`src/rtl/bmp_reader.sv`:
```
// BMP file streamer: reads the 54-byte header from an image ROM, validates the
// signature and pixel-data offset, then streams every byte from the offset to
// the end of the file through a 2-entry ready/valid output buffer.
//
// state  | meaning
// -------+---------------------------------------------------------------
// IDLE   | after reset, waiting for start
// HDR    | requesting header bytes 0..53 and capturing the returns
// CHECK  | one cycle to validate signature and offset
// PIXEL  | requesting pixel bytes from offset up to the last file byte
// DRAIN  | all requests issued, emptying the output buffer
// DONE   | file fully delivered, waiting for the next start
// ERROR  | header rejected, waiting for the next start
module bmp_reader #(
   parameter int ADDR_WIDTH     = 20,
   parameter int BYTE_WIDTH     = 8,
   parameter int BMP_TOTAL_SIZE = 786486
) (
   input  logic                  clk,
   input  logic                  rst_n,
   input  logic                  start,
   output logic                  rom_valid,
   output logic [ADDR_WIDTH-1:0] rom_addr,
   input  logic [BYTE_WIDTH-1:0] rom_q,
   output logic                  pix_valid,
   output logic [7:0]            pix_data,
   output logic                  pix_last,
   input  logic                  pix_ready,
   output logic [31:0]           img_width,
   output logic [31:0]           img_height,
   output logic [15:0]           img_bpp,
   output logic                  busy,
   output logic                  done,
   output logic                  error
);

   localparam int                    HDR_BYTES = 54;
   localparam logic [ADDR_WIDTH-1:0] LAST_ADDR = ADDR_WIDTH'(BMP_TOTAL_SIZE - 1);
   localparam logic [ADDR_WIDTH-1:0] HDR_LAST  = ADDR_WIDTH'(HDR_BYTES - 1);
   localparam logic [31:0]           TOTAL_32  = 32'(BMP_TOTAL_SIZE);
   localparam logic [31:0]           HDR_32    = 32'(HDR_BYTES);

   typedef enum logic [2:0] {
      S_IDLE, S_HDR, S_CHECK, S_PIXEL, S_DRAIN, S_DONE, S_ERROR
   } state_t;

   state_t                 state;
   logic [5:0]             hdr_cnt;
   logic [ADDR_WIDTH-1:0]  pix_ptr;
   logic [7:0]             sig0;
   logic [7:0]             sig1;
   logic [31:0]            offset;

   logic                   ret_valid;
   logic                   ret_last;
   logic [ADDR_WIDTH-1:0]  ret_addr;

   logic [7:0]             fifo_data [2];
   logic                   fifo_last [2];
   logic                   wr_ptr;
   logic                   rd_ptr;
   logic [1:0]             fifo_cnt;

   logic                   start_ok;
   logic                   push;
   logic                   pop;
   logic [7:0]             byte_in;

   assign byte_in   = rom_q[7:0];
   assign start_ok  = start && (state == S_IDLE || state == S_DONE || state == S_ERROR);
   assign pix_valid = (fifo_cnt != 2'd0);
   assign pix_data  = pix_valid ? fifo_data[rd_ptr] : 8'h00;
   assign pix_last  = pix_valid && fifo_last[rd_ptr];
   assign pop       = pix_valid && pix_ready;
   assign push      = ret_valid && (state == S_PIXEL || state == S_DRAIN);

   // ROM request: combinational so a same-cycle pop can free a slot, which is
   // what lets a 2-entry buffer sustain one byte per cycle.
   always_comb begin
      rom_valid = 1'b0;
      rom_addr  = '0;
      case (state)
         S_HDR: begin
            if (hdr_cnt < 6'(HDR_BYTES)) begin
               rom_valid = 1'b1;
               rom_addr  = ADDR_WIDTH'(hdr_cnt);
            end
         end
         S_PIXEL: begin
            if ((3'(fifo_cnt) + 3'(ret_valid)) < (3'd2 + 3'(pop))) begin
               rom_valid = 1'b1;
               rom_addr  = pix_ptr;
            end
         end
         default: ;
      endcase
   end

   // Track the single request whose data comes back on rom_q next cycle.
   always_ff @(posedge clk or negedge rst_n) begin
      if (!rst_n) begin
         ret_valid <= 1'b0;
         ret_addr  <= '0;
         ret_last  <= 1'b0;
      end else begin
         ret_valid <= rom_valid;
         ret_addr  <= rom_addr;
         ret_last  <= rom_valid && (state == S_PIXEL) && (rom_addr == LAST_ADDR);
      end
   end

   // Sequencer: header walk, header capture, validation and pixel pointer.
   always_ff @(posedge clk or negedge rst_n) begin
      if (!rst_n) begin
         state      <= S_IDLE;
         hdr_cnt    <= '0;
         pix_ptr    <= '0;
         sig0       <= '0;
         sig1       <= '0;
         offset     <= '0;
         img_width  <= '0;
         img_height <= '0;
         img_bpp    <= '0;
         busy       <= 1'b0;
         done       <= 1'b0;
         error      <= 1'b0;
      end else begin
         case (state)
            S_IDLE, S_DONE, S_ERROR: begin
               if (start_ok) begin
                  state      <= S_HDR;
                  hdr_cnt    <= '0;
                  sig0       <= '0;
                  sig1       <= '0;
                  offset     <= '0;
                  img_width  <= '0;
                  img_height <= '0;
                  img_bpp    <= '0;
                  busy       <= 1'b1;
                  done       <= 1'b0;
                  error      <= 1'b0;
               end
            end
            S_HDR: begin
               if (rom_valid) hdr_cnt <= hdr_cnt + 6'd1;
               if (ret_valid) begin
                  case (ret_addr[5:0])
                     6'd0:  sig0              <= byte_in;
                     6'd1:  sig1              <= byte_in;
                     6'd10: offset[7:0]       <= byte_in;
                     6'd11: offset[15:8]      <= byte_in;
                     6'd12: offset[23:16]     <= byte_in;
                     6'd13: offset[31:24]     <= byte_in;
                     6'd18: img_width[7:0]    <= byte_in;
                     6'd19: img_width[15:8]   <= byte_in;
                     6'd20: img_width[23:16]  <= byte_in;
                     6'd21: img_width[31:24]  <= byte_in;
                     6'd22: img_height[7:0]   <= byte_in;
                     6'd23: img_height[15:8]  <= byte_in;
                     6'd24: img_height[23:16] <= byte_in;
                     6'd25: img_height[31:24] <= byte_in;
                     6'd28: img_bpp[7:0]      <= byte_in;
                     6'd29: img_bpp[15:8]     <= byte_in;
                     default: ;
                  endcase
                  if (ret_addr == HDR_LAST) state <= S_CHECK;
               end
            end
            S_CHECK: begin
               if (sig0 != 8'h42 || sig1 != 8'h4D || offset < HDR_32 || offset >= TOTAL_32) begin
                  state <= S_ERROR;
                  busy  <= 1'b0;
                  error <= 1'b1;
               end else begin
                  state   <= S_PIXEL;
                  pix_ptr <= ADDR_WIDTH'(offset);
               end
            end
            S_PIXEL: begin
               if (rom_valid) begin
                  pix_ptr <= pix_ptr + 1'b1;
                  if (pix_ptr == LAST_ADDR) state <= S_DRAIN;
               end
            end
            S_DRAIN: begin
               if (pop && pix_last) begin
                  state <= S_DONE;
                  busy  <= 1'b0;
                  done  <= 1'b1;
               end
            end
            default: state <= S_IDLE;
         endcase
      end
   end

   // Output buffer: push on ROM return, pop on accepted transfer.
   always_ff @(posedge clk or negedge rst_n) begin
      if (!rst_n) begin
         fifo_data[0] <= '0;
         fifo_data[1] <= '0;
         fifo_last[0] <= 1'b0;
         fifo_last[1] <= 1'b0;
         wr_ptr       <= 1'b0;
         rd_ptr       <= 1'b0;
         fifo_cnt     <= '0;
      end else if (start_ok) begin
         fifo_data[0] <= '0;
         fifo_data[1] <= '0;
         fifo_last[0] <= 1'b0;
         fifo_last[1] <= 1'b0;
         wr_ptr       <= 1'b0;
         rd_ptr       <= 1'b0;
         fifo_cnt     <= '0;
      end else begin
         if (push) begin
            fifo_data[wr_ptr] <= byte_in;
            fifo_last[wr_ptr] <= ret_last;
            wr_ptr            <= ~wr_ptr;
         end
         if (pop) rd_ptr <= ~rd_ptr;
         case ({push, pop})
            2'b10:   fifo_cnt <= fifo_cnt + 2'd1;
            2'b01:   fifo_cnt <= fifo_cnt - 2'd1;
            default: ;
         endcase
      end
   end

endmodule

```
`config.mk`:
```
export PLATFORM = ihp-sg13g2
export DESIGN_NAME = bmp_reader
export DESIGN_NICKNAME = d
export VERILOG_FILES = /design/src/rtl/bmp_reader.sv
export SDC_FILE = /design/constraint.sdc
export NUM_CORES = 1
export LEC_CHECK = 0
export BUFFER_PORTS_ARGS = -buffer_cell sg13g2_buf_4
export CAP_MARGIN = 20
export CORE_MARGIN = 17
export CORE_UTILIZATION = 55
export CTS_CLUSTER_SIZE = 5
export DETAILED_ROUTE_END_ITERATION = 6
export PLACE_DENSITY = 0.79
export SKIP_CTS_REPAIR_TIMING = 1
export SLEW_MARGIN = 5
export SYNTH_ARGS = -nofsm -noshare
export SYNTH_HDL_FRONTEND = slang
export SYNTH_SLANG_ARGS = --single-unit
```
`constraint.sdc`:
```
create_clock -name clk -period 2.7 [get_ports clk]
set_clock_uncertainty 0.15 [all_clocks]
set_input_delay 0.54 -clock clk [delete_from_list [all_inputs] [get_ports clk]]
set_output_delay 0.54 -clock clk [all_outputs]
set_load 0.02 [all_outputs]
```
`ihp-sg13g2_excerpts/config.mk`:
```
# Excerpt of ihp-sg13g2/config.mk
# A value set with ?= is a default, which the design's own settings replace.
export DONT_USE_CELLS += \
sg13g2_lgcp_1 \
sg13g2_sighold \
sg13g2_slgcp_1 \
sg13g2_dfrbp_2
export IO_PLACER_V ?= Metal2
export IO_PLACER_H ?= Metal3
export CORE_MARGIN ?= 17.5
export PLACE_DENSITY ?= 0.65
export MIN_ROUTING_LAYER    ?= Metal2
export MAX_ROUTING_LAYER    ?= Metal5
```
`ihp-sg13g2_excerpts/tech.lef`:
```
# Excerpt of ihp-sg13g2/lef/sg13g2_tech.lef
LAYER Metal2
  TYPE ROUTING ;
  DIRECTION VERTICAL ;
  PITCH 0.48 ;
  WIDTH 0.20 ;
END Metal2
LAYER Metal3
  TYPE ROUTING ;
  DIRECTION HORIZONTAL ;
  PITCH 0.42 ;
  WIDTH 0.20 ;
END Metal3
LAYER Metal4
  TYPE ROUTING ;
  DIRECTION VERTICAL ;
  PITCH 0.48 ;
  WIDTH 0.20 ;
END Metal4
LAYER Metal5
  TYPE ROUTING ;
  DIRECTION HORIZONTAL ;
  PITCH 0.42 ;
  WIDTH 0.20 ;
END Metal5
# Excerpt of ihp-sg13g2/lef/sg13g2_stdcell.lef
SITE CoreSite
  CLASS CORE ;
  SIZE 0.48 BY 3.78 ;
END CoreSite
```
`ihp-sg13g2_excerpts/setRC.tcl`:
```
# Excerpt of ihp-sg13g2/setRC.tcl
# Resistance in kohm and capacitance in pF, per um of wire. Final timing uses extracted values instead.
set_layer_rc -layer Metal2 -resistance 2.53519E-03 -capacitance 1.69121E-04
set_layer_rc -layer Metal3 -resistance 1.54329E-03 -capacitance 1.82832E-04
set_layer_rc -layer Metal4 -resistance 6.31424E-04 -capacitance 1.66454E-04
set_layer_rc -layer Metal5 -resistance 6.84051E-04 -capacitance 8.57431E-05
set_wire_rc -signal -resistance 2.07259E-03 -capacitance 1.73072E-04
set_wire_rc -clock -resistance 2.48603E-03 -capacitance 1.44812E-04
```
`ihp-sg13g2_excerpts/cells.lib`:
```
/* Parts of the Liberty data used for synthesis and timing (excerpt, values as in the source).
   Cells: for some kinds of gate, the type with the most total area after synthesis of the first
   run. Some cells of the worst setup path after synthesis of the first run are included. Some of
   that path's arcs have their delay table, with only the index points near the path's slews and
   loads. Where several tables fit an arc's edges, the slowest sets its delay; tables that set no
   delay on this path are left out. The other tables are samples, cut to their first index points.
   Other cells, attributes and tables are omitted. */
/* ihp-sg13g2/lib/sg13g2_stdcell_typ_1p20V_25C.lib */
library (sg13g2_stdcell_typ_1p20V_25C) {
  delay_model : table_lookup;
  capacitive_load_unit (1,pf);
  leakage_power_unit : "1pW";
  time_unit : "1ns";
  voltage_unit : "1V";
  input_threshold_pct_fall : 50;
  input_threshold_pct_rise : 50;
  nom_temperature : 25;
  nom_voltage : 1.2;
  output_threshold_pct_fall : 50;
  output_threshold_pct_rise : 50;
  slew_lower_threshold_pct_fall : 20;
  slew_lower_threshold_pct_rise : 20;
  slew_upper_threshold_pct_fall : 80;
  slew_upper_threshold_pct_rise : 80;
  operating_conditions (sg13g2_stdcell_typ_1p20V_25C) {
    process : 1;
    temperature : 25;
    voltage : 1.2;
  }
  power_lut_template (POWER_7x7ds1) {
    variable_1 : input_transition_time;
    variable_2 : total_output_net_capacitance;
  }
  lu_table_template (TIMING_DELAY_7x7ds1) {
    variable_1 : input_net_transition;
    variable_2 : total_output_net_capacitance;
  }
  power_lut_template (passive_POWER_7x1ds1) {
    variable_1 : input_transition_time;
  }
  cell (sg13g2_a21o_1) {
    area : 12.7008;
    pin (X) {
      direction : "output";
      function : "((A1*A2)+B1)";
      timing () {
        related_pin : "B1";
        timing_sense : positive_unate;
        timing_type : combinational;
        when : "(A1 * !A2)";
        cell_rise (TIMING_DELAY_7x7ds1) {
          index_1 ("0.0966, 0.174");
          index_2 ("0.001, 0.0234");
          values ( \
            "0.0869486, 0.154797", \
            "0.1082, 0.178382" \
          );
        }
      }
    }
    pin (A1) {
      direction : "input";
      capacitance : 0.00271758;
    }
    pin (A2) {
      direction : "input";
      capacitance : 0.00280734;
    }
    pin (B1) {
      direction : "input";
      capacitance : 0.00263163;
    }
  }
  cell (sg13g2_a22oi_1) {
    area : 10.8486;
    cell_leakage_power : 138.865;
    pin (Y) {
      direction : "output";
      function : "!((A1*A2)+(B1*B2))";
    }
    pin (A1) {
      direction : "input";
      capacitance : 0.00310361;
    }
    pin (A2) {
      direction : "input";
      capacitance : 0.00309569;
    }
    pin (B1) {
      direction : "input";
      capacitance : 0.00303787;
    }
    pin (B2) {
      direction : "input";
      capacitance : 0.00301539;
    }
  }
  cell (sg13g2_and2_1) {
    area : 9.072;
    pin (X) {
      direction : "output";
      function : "(A*B)";
      timing () {
        related_pin : "B";
        timing_sense : positive_unate;
        timing_type : combinational;
        cell_rise (TIMING_DELAY_7x7ds1) {
          index_1 ("0.0186, 0.0966");
          index_2 ("0.001, 0.0234, 0.039");
          values ( \
            "0.0708644, 0.139707, 0.183297", \
            "0.101782, 0.171414, 0.21506" \
          );
        }
      }
    }
    pin (A) {
      direction : "input";
      capacitance : 0.00254256;
    }
    pin (B) {
      direction : "input";
      capacitance : 0.00253612;
    }
  }
  cell (sg13g2_buf_2) {
    area : 9.072;
    pin (X) {
      direction : "output";
      function : "A";
      timing () {
        related_pin : "A";
        timing_sense : positive_unate;
        timing_type : combinational;
        cell_rise (TIMING_DELAY_7x7ds1) {
          index_1 ("0.0186, 0.0966");
          index_2 ("0.001, 0.0468, 0.078");
          values ( \
            "0.0560683, 0.126202, 0.169967", \
            "0.0935084, 0.164723, 0.20844" \
          );
        }
      }
    }
    pin (A) {
      direction : "input";
      capacitance : 0.00261926;
    }
  }
  cell (sg13g2_buf_4) {
    area : 14.5152;
    pin (X) {
      direction : "output";
      function : "A";
      timing () {
        related_pin : "A";
        timing_sense : positive_unate;
        timing_type : combinational;
        cell_rise (TIMING_DELAY_7x7ds1) {
          index_1 ("0.0186, 0.0966");
          index_2 ("0.001, 0.0936, 0.156");
          values ( \
            "0.0708627, 0.146472, 0.190494", \
            "0.112562, 0.189354, 0.233147" \
          );
        }
      }
    }
    pin (A) {
      direction : "input";
      capacitance : 0.00370215;
    }
  }
  cell (sg13g2_dfrbpq_1) {
    area : 48.9888;
    cell_leakage_power : 510.516;
    pin (Q) {
      direction : "output";
      function : "IQ";
    }
    pin (CLK) {
      direction : "input";
      capacitance : 0.00276968;
      internal_power () {
        rise_power (passive_POWER_7x1ds1) {
          index_1 ("0.0186, 0.0966");
          values ( \
            "0.0110468, 0.0106605" \
          );
        }
      }
    }
    pin (D) {
      direction : "input";
      capacitance : 0.00141962;
    }
    pin (RESET_B) {
      direction : "input";
      capacitance : 0.00508666;
    }
    ff (IQ,IQN) {
      clear : "RESET_B'";
      clocked_on : "CLK";
      next_state : "D";
    }
  }
  cell (sg13g2_mux2_1) {
    area : 18.144;
    cell_leakage_power : 246.339;
    pin (X) {
      direction : "output";
      function : "(!S*A0)+(S*A1)";
      internal_power () {
        related_pin : "S";
        rise_power (POWER_7x7ds1) {
          index_1 ("0.0186, 0.0966");
          index_2 ("0.001, 0.0234");
          values ( \
            "0.00907677, 0.00945737", \
            "0.00898543, 0.00934673" \
          );
        }
      }
    }
    pin (A0) {
      direction : "input";
      capacitance : 0.00278055;
    }
    pin (A1) {
      direction : "input";
      capacitance : 0.00288461;
    }
    pin (S) {
      direction : "input";
      capacitance : 0.00505031;
    }
  }
  cell (sg13g2_nor2b_1) {
    area : 9.072;
    pin (Y) {
      direction : "output";
      function : "!(A+!B_N)";
      timing () {
        related_pin : "A";
        timing_sense : negative_unate;
        timing_type : combinational;
        cell_fall (TIMING_DELAY_7x7ds1) {
          index_1 ("0.0186, 0.0966");
          index_2 ("0.001, 0.0234, 0.039");
          values ( \
            "0.0218649, 0.0737125, 0.108211", \
            "0.0430792, 0.119788, 0.157283" \
          );
        }
      }
    }
    pin (A) {
      direction : "input";
      capacitance : 0.00292348;
    }
    pin (B_N) {
      direction : "input";
      capacitance : 0.00226593;
    }
  }
  cell (sg13g2_nor4_2) {
    area : 21.7728;
    pin (Y) {
      direction : "output";
      function : "!(A+B+C+D)";
      timing () {
        related_pin : "D";
        timing_sense : negative_unate;
        timing_type : combinational;
        cell_rise (TIMING_DELAY_7x7ds1) {
          index_1 ("0.0186, 0.0966");
          index_2 ("0.001, 0.0468");
          values ( \
            "0.0622659, 0.339914", \
            "0.0865372, 0.365531" \
          );
        }
      }
    }
    pin (A) {
      direction : "input";
      capacitance : 0.00575888;
    }
    pin (B) {
      direction : "input";
      capacitance : 0.00571716;
    }
    pin (C) {
      direction : "input";
      capacitance : 0.00567206;
    }
    pin (D) {
      direction : "input";
      capacitance : 0.00553397;
    }
  }
  cell (sg13g2_o21ai_1) {
    area : 9.072;
    cell_leakage_power : 126.64;
    pin (Y) {
      direction : "output";
      function : "!((A1+A2)*B1)";
    }
    pin (A1) {
      direction : "input";
      capacitance : 0.00337155;
    }
    pin (A2) {
      direction : "input";
      capacitance : 0.0033406;
    }
    pin (B1) {
      direction : "input";
      capacitance : 0.00320963;
    }
  }
}
```
Cells and area after synthesis of the first run, for the excerpt's cell types
Cells by type
  dfrbpq_1: number 204, area 9993.7 sq um
  mux2_1: number 101, area 1832.5 sq um
  o21ai_1: number 63, area 571.5 sq um
  a22oi_1: number 46, area 499.0 sq um
  buf_4: number 18, area 261.3 sq um
  and2_1: number 26, area 235.9 sq um
  a21o_1: number 14, area 177.8 sq um
  buf_2: number 18, area 163.3 sq um
  nor2b_1: number 12, area 108.9 sq um
  nor4_2: number 3, area 65.3 sq um
  types not in the excerpt (26): number 366, area 3224.2 sq um
  all cells: number 871, area 17133.5 sq um

Slew, load and delay along the worst setup path after synthesis of the first run
No wires, ideal clock.
Start of the path
  path type: input-to-output
  arrival at the input port: 0.5400 ns
Arcs
  nor2b_1: timing arc A->Y, edge in and out rise->fall, slew at the input 0.0000 ns, fanout 2, output load 0.0082 pF, arc delay 0.0315 ns
  nor4_2: timing arc D->Y, edge in and out fall->rise, slew at the input 0.0399 ns, fanout 3, output load 0.0114 pF, arc delay 0.1321 ns
  a21o_1: timing arc B1->X, edge in and out rise->rise, slew at the input 0.1583 ns, fanout 1, output load 0.0039 pF, arc delay 0.1128 ns
  buf_4: timing arc A->X, edge in and out rise->rise, slew at the input 0.0346 ns, fanout 10, output load 0.0365 pF, arc delay 0.1085 ns
  buf_8: timing arc A->X, edge in and out rise->rise, slew at the input 0.0533 ns, fanout 10, output load 0.0296 pF, arc delay 0.0839 ns
  buf_2: timing arc A->X, edge in and out rise->rise, slew at the input 0.0297 ns, fanout 10, output load 0.0259 pF, arc delay 0.0996 ns
  and2_1: timing arc B->X, edge in and out rise->rise, slew at the input 0.0637 ns, fanout 2, output load 0.0214 pF, arc delay 0.1519 ns
End of the path
  arrival: 1.2602 ns
  data required time: 2.0100 ns
  slack: 0.7498 ns

==> reports/qor.yml, run 1 <==
hp-class: "register to register"
dr_wl_metal4_um: 761
wl_metal2_mm: 17.18
grt_max_degree: 9
routabilityCongestion: 0.5300
yosys_most_used_dff: "dfrbpq_1"
pwr_density_cell_nw_per_um2: 628.4
drc: 0
critPathMaxStageDelay_ns: 0.25
worst_pin_slew_ns: 0.6348
cts_buffer_depth: 3
drv_fanout: 0
crit_arrival_ns: 1.74
diodes: 0
avgSynthCellArea_um2: 19.67
grt_remaining_overflow: 0
nNetsFinal: 1076
fin_cells: 1070
fin_crit_ns: 2.431
avgRoutedWirePerCell_um: 31.71
htreeDepth: 3
rsz0062_at_grt: "false"
yosysSeqAreaShare_pct: 58.33
synth_area_um2: 17140
max_slew_margin_pct: 74.68
r2r_cells: 7
finalHoldViolations: 0
grt_usage_pct: 10.13
taps: 0
ant_nets: 0
critPathSlowestCell: "nand2b_1"
drt_wl_total_mm: 33.94
placeableCoreArea_um2: 30630
start_util_pct: 55.94
crit_path_end_kind: "output pin"
cts.sinks: 204
worst-path-max-fanout: 8
r2r-end: "img_bpp[15]$_DFFE_PN0P_"
drv_slew: 0
maxCapViolCount: 0
drive_gt1_share_pct: 19.07
io_buffer_count: 125
pre_cts_slack_ns: 0.4382
dr_wl_metal3_mm: 15.93
grt_antenna_before_repair: 0
yosys_warnings: 1
die-height_um: 210.5
setup-tns-final_ns: 0
syn_nets: 883
max_clock_freq_mhz: 411.3
crit_chain: "nand2b_1, nor4_2, a21o_1, buf_1, buf_1, and2_1, buf_4"
ir_drop_mv: 7.353
grt_pass1_wl_mm: 52.39
status: "completed"
clk_pin_slew_ns: 0.02
placed_cells: 1012
cp_num_cells: 7
ios: 126
synth_cells: 871
holdWs_ns: 0.1363
vias: 7029
dieArea_um2: 44310
cts_root_buf: "buf_8"
min_from: "sig0[3]$_DFFE_PN0P_"
period_share_pct: 90.04
synth_cell_type_count: 36
cp_common_cell: "buf_1"
whs_path_depth: 2
cts_tree: "done"
r2r-start: "state[0]$_DFFE_PN0P_"
numCtsBuffers: 50
r2r_setup_slack_ns: 0.64
drtIter0Drc: 414
crit_buf_inv: 3
post-dp-hpwl_mm: 25.33
grt_pass1_vias: 7401
highest_layer: "Metal5"
cp.required_ns: 2.01
die_w_um: 210.5
crit_path_start_kind: "register"
fillers: 1303
dr.pass1.iters: 4
syn_to_final_growth_pct: 23.79
clkLatencyLatePin_ns: 0.31
setup_viol: 0
holdPathEnd: "sig0[3]$_DFFE_PN0P_"
critPathKind: "register to output pin"
fin_ws_ns: 0.2689
crit_family: "simple AND/OR/NAND/NOR gates"
core.rowCount: 46
viasPerCell: 6.569
power_leakage_nw: 782.7
synth-seq-cells: 204
[stage by stage]
step                      cell area, um^2  util (%)  power (mW)
after global placement              18820     61.43       9.394
after CTS                           21210     69.25       13.37
after detailed placement            18820     61.43       9.487
final                               21210     69.25       13.33
after floorplan                     17140         -       8.166
after global routing                21210     69.25       13.83
[cell type report]
cell class / instances / area [um^2] / share of cell area, %
Inverter: 63 / 342.9 / 1.617
Multi-Input combinational cell: 534 / 6013 / 28.35
Clock inverter: 1 / 5.443 / 0.02566
Timing Repair Buffer: 211 / 2468 / 11.63
Sequential cell: 204 / 9994 / 47.11
Clock buffer: 57 / 2390 / 11.27
[how the worst max path moves through the flow]
stage	startpoint	end	slack (ns)
6_report	state[2]$_DFFE_PN0P_	rom_addr[11]	0.27
5_1_grt	state[2]$_DFFE_PN0P_	rom_addr[11]	0.11
4_1_cts	state[2]$_DFFE_PN0P_	rom_addr[11]	0.26
3_5_place_dp	pix_ready	rom_addr[8]	0.44
3_3_place_gp	pix_ready	rom_addr[17]	0.50
2_1_floorplan	pix_ready	rom_addr[10]	0.75
[synth_stat cells (19+ instances only)]
cell type,instances,area [um^2]
buf_1,27,196.0
nand2_1,56,406.4
nor4_1,22,239.5
o21ai_1,63,571.5
nand2b_1,29,263.1
a22oi_1,46,499.0
and2_1,26,235.9
dfrbpq_1,204,9994
a21oi_1,42,381.0
nand4_1,19,206.8
nor2_1,36,261.3
inv_1,63,342.9
mux2_1,101,1833
[cells in the final DEF, fill, tap and decap left out, drive strengths merged]
cell / netlist / routed
nand3b: 1 / 1
a21o: 14 / 14
buf: 70 / 268
or3: 2 / 2
nand3: 18 / 18
and4: 4 / 4
nor2b: 13 / 13
and3: 6 / 6
or4: 5 / 5
nand2: 57 / 57
a221oi: 2 / 2
xnor2: 3 / 3
nand4: 19 / 19
nand2b: 30 / 30
mux2: 101 / 101
o21ai: 63 / 63
a22oi: 46 / 46
inv: 63 / 64
dfrbpq: 204 / 204
or2: 6 / 6
nor4: 25 / 25
a21oi: 45 / 45
and2: 26 / 26
nor3: 4 / 4
nor2: 40 / 40
xor2: 4 / 4
[tightest hold or removal path, cell delays in order (launching register included)]
cell and delay [ns]:
dfrbpq_1 0.17, nand2_1 0.04, o21ai_1 0.04
[power breakdown]
part	switching [mW]	internal (mW)	total [mW]
clock network	1.07	2.81	3.87
registers	0.629	5.75	6.38
logic	1.46	1.61	3.07
total	3.16	10.2	13.3
[routing by layer]
metal / track usage (%) / up-vias
Metal1: - / 3569
Metal2: 24.59 / 3290
Metal3: 16.59 / 166
Metal4: 0.1195 / 4
Metal5: 0.07044 / -
[state kept, by name, summed over array words and instances (netlist names)]
signal,count
busy,1
done,1
ret_last,1
wr_ptr,1
fifo_data,16
offset,32
state,3
ret_valid,1
pix_ptr,20
rd_ptr,1
img_bpp,16
error,1
sig1,8
sig0,8
fifo_cnt,2
fifo_last,2
ret_addr,20
hdr_cnt,6
img_width,32
img_height,32
[kinds of logic after synthesis]
family                 after synthesis  synth area share (%)
multiplexers                       101                 10.70
flip-flops                         204                 58.33
buffers and inverters              133                 6.587
AND/OR/NAND/NOR                    256                 13.86
AO/OA/AOI/OAI                      170                 9.934
XOR/XNOR                             7                0.5930
(Power assumes the default switching activity.)
==> inputs of run 2 (changes only) <==
==> constraint.sdc (replaced) <==
create_clock -name clk -period 2.7 [get_ports clk]
set_clock_uncertainty 0.15 [all_clocks]
set_input_delay 0.27 -clock clk [delete_from_list [all_inputs] [get_ports clk]]
set_output_delay 0.27 -clock clk [all_outputs]
set_load 0.02 [all_outputs]
==> run 2 against run 1 <==
Clock power is essentially flat. Sequential cell count is the same. Critical path depth grew 1. First-iteration DRC count grew 28%. Hold slack lost 0.11 ns. Critical endpoint is now rom_addr[18]. Sequential power is essentially flat. Highest routed layer unchanged. Non-clock buffer count is the same. Clock-buffer cell count is the same. Sequential share of layout area is essentially flat. Largest cell class unchanged. Via count grew 1.5%.
==> reports/qor.yml, run 2 (synthesized netlist as in run 1, its figures left out) <==
cts_tree: "done"
wl_metal2_mm: 16.96
post-dp-hpwl_mm: 25.09
die-height_um: 210.5
nNetsFinal: 1076
htreeDepth: 3
cts.sinks: 204
clkLatencyLatePin_ns: 0.31
vias: 7136
rsz0062_at_grt: "false"
cts_root_buf: "buf_8"
drtIter0Drc: 528
start_util_pct: 55.94
max_clock_freq_mhz: 419.3
critPathKind: "register to output pin"
ir_drop_mv: 5.440
dr.pass1.iters: 4
r2r-start: "state[1]$_DFFE_PN0P_"
core.rowCount: 46
setup_viol: 0
setup-tns-final_ns: 0
grt_antenna_before_repair: 0
drv_slew: 0
grt_max_degree: 9
grt_usage_pct: 10.21
holdWs_ns: 0.02504
clk_pin_slew_ns: 0.02
fin_ws_ns: 0.3153
taps: 0
avgRoutedWirePerCell_um: 31.85
routabilityCongestion: 0.5361
crit_arrival_ns: 1.96
max_slew_margin_pct: 75.12
dr_wl_metal3_mm: 15.74
design_area_um2: 21230
final_cell_mix: "dfrbpq_1, buf_4, mux2_1, buf_1, inv_1"
pre_cts_slack_ns: 0.6630
hp-class: "primary input to async pin"
crit_path_start_kind: "register"
drive_gt1_share_pct: 18.50
power_leakage_nw: 782.0
die_w_um: 210.5
r2r-end: "img_bpp[11]$_DFFE_PN0P_"
syn_to_final_growth_pct: 23.91
layout_commonest_cell: "dfrbpq_1"
drv_fanout: 0
dpl_cell_area_um2: 18760
critPathMaxStageDelay_ns: 0.24
highest_layer: "Metal5"
drt_wl_total_mm: 34.08
pwr_density_cell_nw_per_um2: 627.8
cp.required_ns: 2.28
drc: 0
crit_path_end_kind: "output pin"
dieArea_um2: 44310
diodes: 0
status: "completed"
r2r_cells: 7
io_buffer_count: 125
r2r_setup_slack_ns: 0.62
fin_crit_ns: 2.385
viasPerCell: 6.669
fillers: 1304
cp_common_cell: "buf_1"
crit_chain: "buf_1, nand2b_1, nor4_2, a21o_1, buf_1, buf_1, and2_1, buf_4"
worst_pin_slew_ns: 0.6238
placeableCoreArea_um2: 30630
finalHoldViolations: 0
reg.largest.list: "img_height x32, img_width x32, offset x32"
maxCapViolCount: 0
worst-path-max-fanout: 8
ios: 126
dr_wl_metal4_mm: 1.320
grt_pass1_wl_mm: 52.58
grt_pass1_vias: 7330
totalPowerFinal_mw: 13.33
cts_buffer_depth: 3
ant_nets: 0
numCtsBuffers: 50
critPathSlowestCell: "nor4_2"
period_share_pct: 88.32
grt_remaining_overflow: 0
==> run 2: changes by cell type in the layout (fill, tap and decap cells not counted) <==
| cell | delta |
|---|---|
| dlygate4sd3_1 | +5 |
| buf_8 | -1 |
| buf_1 | +1 |
| buf_2 | -5 |
==> run 2: power breakdown <==
| part | switching (mW) | internal (mW) |
|---|---|---|
| Combinational | 1.46 | 1.60 |
| Clock | 1.08 | 2.80 |
| Sequential | 0.634 | 5.75 |
| Total | 3.17 | 10.2 |
==> run 2: through the flow <==
step                      instances  utilization, %
after CTS                      1065           69.05
final                          1070           69.32
after global placement         1007           61.23
after global routing           1070           69.32
after floorplan                 871               -
after detailed placement       1007           61.23
==> run 2: area by class of cell <==
| class | count | area (um^2) | area share [%] |
|---|---|---|---|
| timing repair buffer | 211 | 2488 | 11.72 |
| clock inverter | 1 | 5.443 | 0.02564 |
| multi-input combinational | 534 | 6013 | 28.32 |
| clock buffer | 57 | 2390 | 11.25 |
| sequential | 204 | 9994 | 47.07 |
| inverter | 63 | 342.9 | 1.615 |
==> run 2: worst max path at each step <==
| stage | from | to | cells past startpoint |
|---|---|---|---|
| final | state[1]$_DFFE_PN0P_ | rom_addr[18] | 8 |
| after global routing | state[1]$_DFFE_PN0P_ | rom_addr[7] | 8 |
| after CTS | state[1]$_DFFE_PN0P_ | rom_addr[7] | 8 |
| after detailed placement | state[1]$_DFFE_PN0P_ | rom_addr[18] | 8 |
| after global placement | state[1]$_DFFE_PN0P_ | img_bpp[8]$_DFFE_PN0P_ | 7 |
| after floorplan | state[2]$_DFFE_PN0P_ | rom_addr[10] | 9 |
==> run 2: worst max-delay path, delay by kind of cell (launching register included) <==
family                 cells  cell delay [ns]
and+or+nand+nor            3             0.60
AOI/OAI and AO/OA          1             0.21
DFF                        1             0.23
buffers and inverters      4             0.63
==> run 2: routing by layer <==
layer | global-route usage (%) | up-vias
Metal1 | - | 3582
Metal2 | 24.98 | 3321
Metal3 | 16.55 | 229
Metal4 | 0.2490 | 4
Metal5 | 0 | -
==> inputs of run 3 (changes only) <==
--- a/config.mk
+++ b/config.mk
@@ -7,11 +7,14 @@
 export LEC_CHECK = 0
 export BUFFER_PORTS_ARGS = -buffer_cell sg13g2_buf_4
 export CAP_MARGIN = 20
+export CELL_PAD_IN_SITES_DETAIL_PLACEMENT = 1
+export CELL_PAD_IN_SITES_GLOBAL_PLACEMENT = 2
 export CORE_MARGIN = 17
-export CORE_UTILIZATION = 55
+export CORE_UTILIZATION = 44
 export CTS_CLUSTER_SIZE = 5
 export DETAILED_ROUTE_END_ITERATION = 6
-export PLACE_DENSITY = 0.79
+export MAX_ROUTING_LAYER = Metal4
+export PLACE_DENSITY_LB_ADDON = 0.1
 export SKIP_CTS_REPAIR_TIMING = 1
 export SLEW_MARGIN = 5
 export SYNTH_ARGS = -nofsm -noshare
==> run 3 against run 2 <==
Hold slack lost 0.020 ns. Non-clock buffer count is the same. Sequential cell count is the same. Final cell count is the same. Critical path depth is the same. Design area is essentially flat. Via count grew 0.20%. Fmax grew 1.8%. Critical path type unchanged. Largest power group unchanged.
==> reports/qor.yml, run 3 (synthesized netlist as in run 1, its figures left out) <==
die-height_um: 231.3
placeableCoreArea_um2: 37940
holdWs_ns: 0.004744
status: "completed"
avgRoutedWirePerCell_um: 36.16
htreeDepth: 3
netSwitchingPower_mw: 3.309
dr.pass1.iters: 4
finalHoldViolations: 0
totalPowerFinal_mw: 13.48
setup_viol: 0
drive_gt1_share_pct: 18.41
drc: 0
syn_to_final_growth_pct: 23.95
grt_pass1_wl_mm: 59.59
dr_wl_metal4_um: 397
sequentialPowerShare_pct: 47.7
p_clk_share_pct: 29.1
io_buffer_count: 125
rsz0062_at_grt: "false"
max_clock_freq_mhz: 427.0
grt_antenna_before_repair: 0
metal4_usage_pct: 0
grtUsagemetal3_pct: 15.58
drtIter0Drc: 324
grt_max_degree: 9
dieArea_um2: 53520
nNetsFinal: 1076
grt_usage_pct: 13.18
maxCapViolCount: 0
power_leakage_nw: 1138
p_int_mw: 10.17
viasPerCell: 6.682
crit_path_start_kind: "register"
drv_fanout: 0
start_util_pct: 45.16
ios: 126
cts.sinks: 204
taps: 0
final_cell_mix: "dfrbpq_1, buf_4, mux2_1, buf_1, inv_1"
layout_commonest_cell: "dfrbpq_1"
hp-class: "primary input to register"
dr_wl_metal3_mm: 17.96
worst_pin_slew_ns: 0.7195
max_slew_margin_pct: 71.31
diodes: 0
use_metal2_pct: 23.28
clkLatencyLatePin_ns: 0.32
crit_arrival_ns: 1.92
cts_buffer_depth: 3
ir_drop_mv: 6.895
cts_root_buf: "buf_8"
clk_pin_slew_ns: 0.02
power_frac_comb_pct: 23.3
critPathKind: "register to output pin"
crit_path_end_kind: "output pin"
reg.largest.list: "img_height x32, img_width x32, offset x32"
post-dp-hpwl_mm: 29.52
drv_slew: 0
drt_wl_total_mm: 38.69
swShare_pct: 24.55
fillers: 2235
setup-tns-final_ns: 0
placed_cells: 1006
grt_pass1_vias: 7868
die_w_um: 231.3
period_share_pct: 86.73
vias: 7150
grt_remaining_overflow: 0
cp.required_ns: 2.28
pwr_density_cell_nw_per_um2: 634.5
core.rowCount: 51
wl_metal2_mm: 20.33
cts_tree: "done"
fin_crit_ns: 2.342
fin_cells: 1070
routabilityCongestion: 0.7036
ant_nets: 0
numCtsBuffers: 50
busiest_layer: "Metal2"
worst-path-max-fanout: 8
## run 3: power groups by stage
stage | logic [mW] | clock network, mW | registers [mW]
final | 3.14 | 3.92 | 6.42
after global routing | 3.40 | 4.06 | 6.54
after CTS | 3.17 | 3.93 | 6.43
after detailed placement | 3.16 | 0 | 6.44
after global placement | 3.07 | 0 | 6.40
after floorplan | 1.74 | 0 | 6.43
## run 3: final timing paths
check | depth (start not counted) | slack (ns) | from | end
max | 8 | 0.36 | state[1]$_DFFE_PN0P_ | rom_addr[2]
min | 3 | 0.005 | rom_q[0] | fifo_data[8]$_DFFE_PN0P_
max reg2reg | 7 | 0.60 | state[1]$_DFFE_PN0P_ | offset[24]$_DFFE_PN0P_
min reg2reg | 2 | 0.13 | sig1[0]$_DFFE_PN0P_ | sig1[0]$_DFFE_PN0P_
max in group asynchronous | 4 | 1.57 | rst_n | offset[14]$_DFFE_PN0P_
min in group asynchronous | 2 | 0.22 | rst_n | img_width[18]$_DFFE_PN0P_
## run 3: critical path, stage by stage (launching register included)
cell	delay, ns
dfrbpq_1	0.22
buf_1	0.16
nand2b_1	0.22
nor4_2	0.24
a21o_1	0.20
buf_1	0.19
a22oi_1	0.13
inv_1	0.12
buf_4	0.13
## run 3: area by class of cell
| cell class | instances | area [um^2] | area share [%] |
|---|---|---|---|
| sequential | 204 | 9994 | 47.05 |
| multi-input combinational | 534 | 6013 | 28.31 |
| clock inverter | 1 | 5.443 | 0.02563 |
| inverter | 63 | 342.9 | 1.615 |
| timing repair buffer | 211 | 2495 | 11.75 |
| clock buffer | 57 | 2390 | 11.25 |
## run 3: stage by stage
stage | setup WS [ns] | util [%] | instance area [um^2]
4_1_cts | 0.3409 | 55.72 | 21140
3_3_place_gp | 0.6780 | 49.41 | 18750
2_1_floorplan | 1.131 | - | 17140
3_5_place_dp | 0.5860 | 49.41 | 18750
5_1_grt | 0.1663 | 55.98 | 21240
6_report | 0.3583 | 55.98 | 21240
## run 3: routing by layer
metal,share of wire (%),vias up
Metal5,0,-
Metal4,1.0,0
Metal3,46,91
Metal2,53,3473
Metal1,-,3586
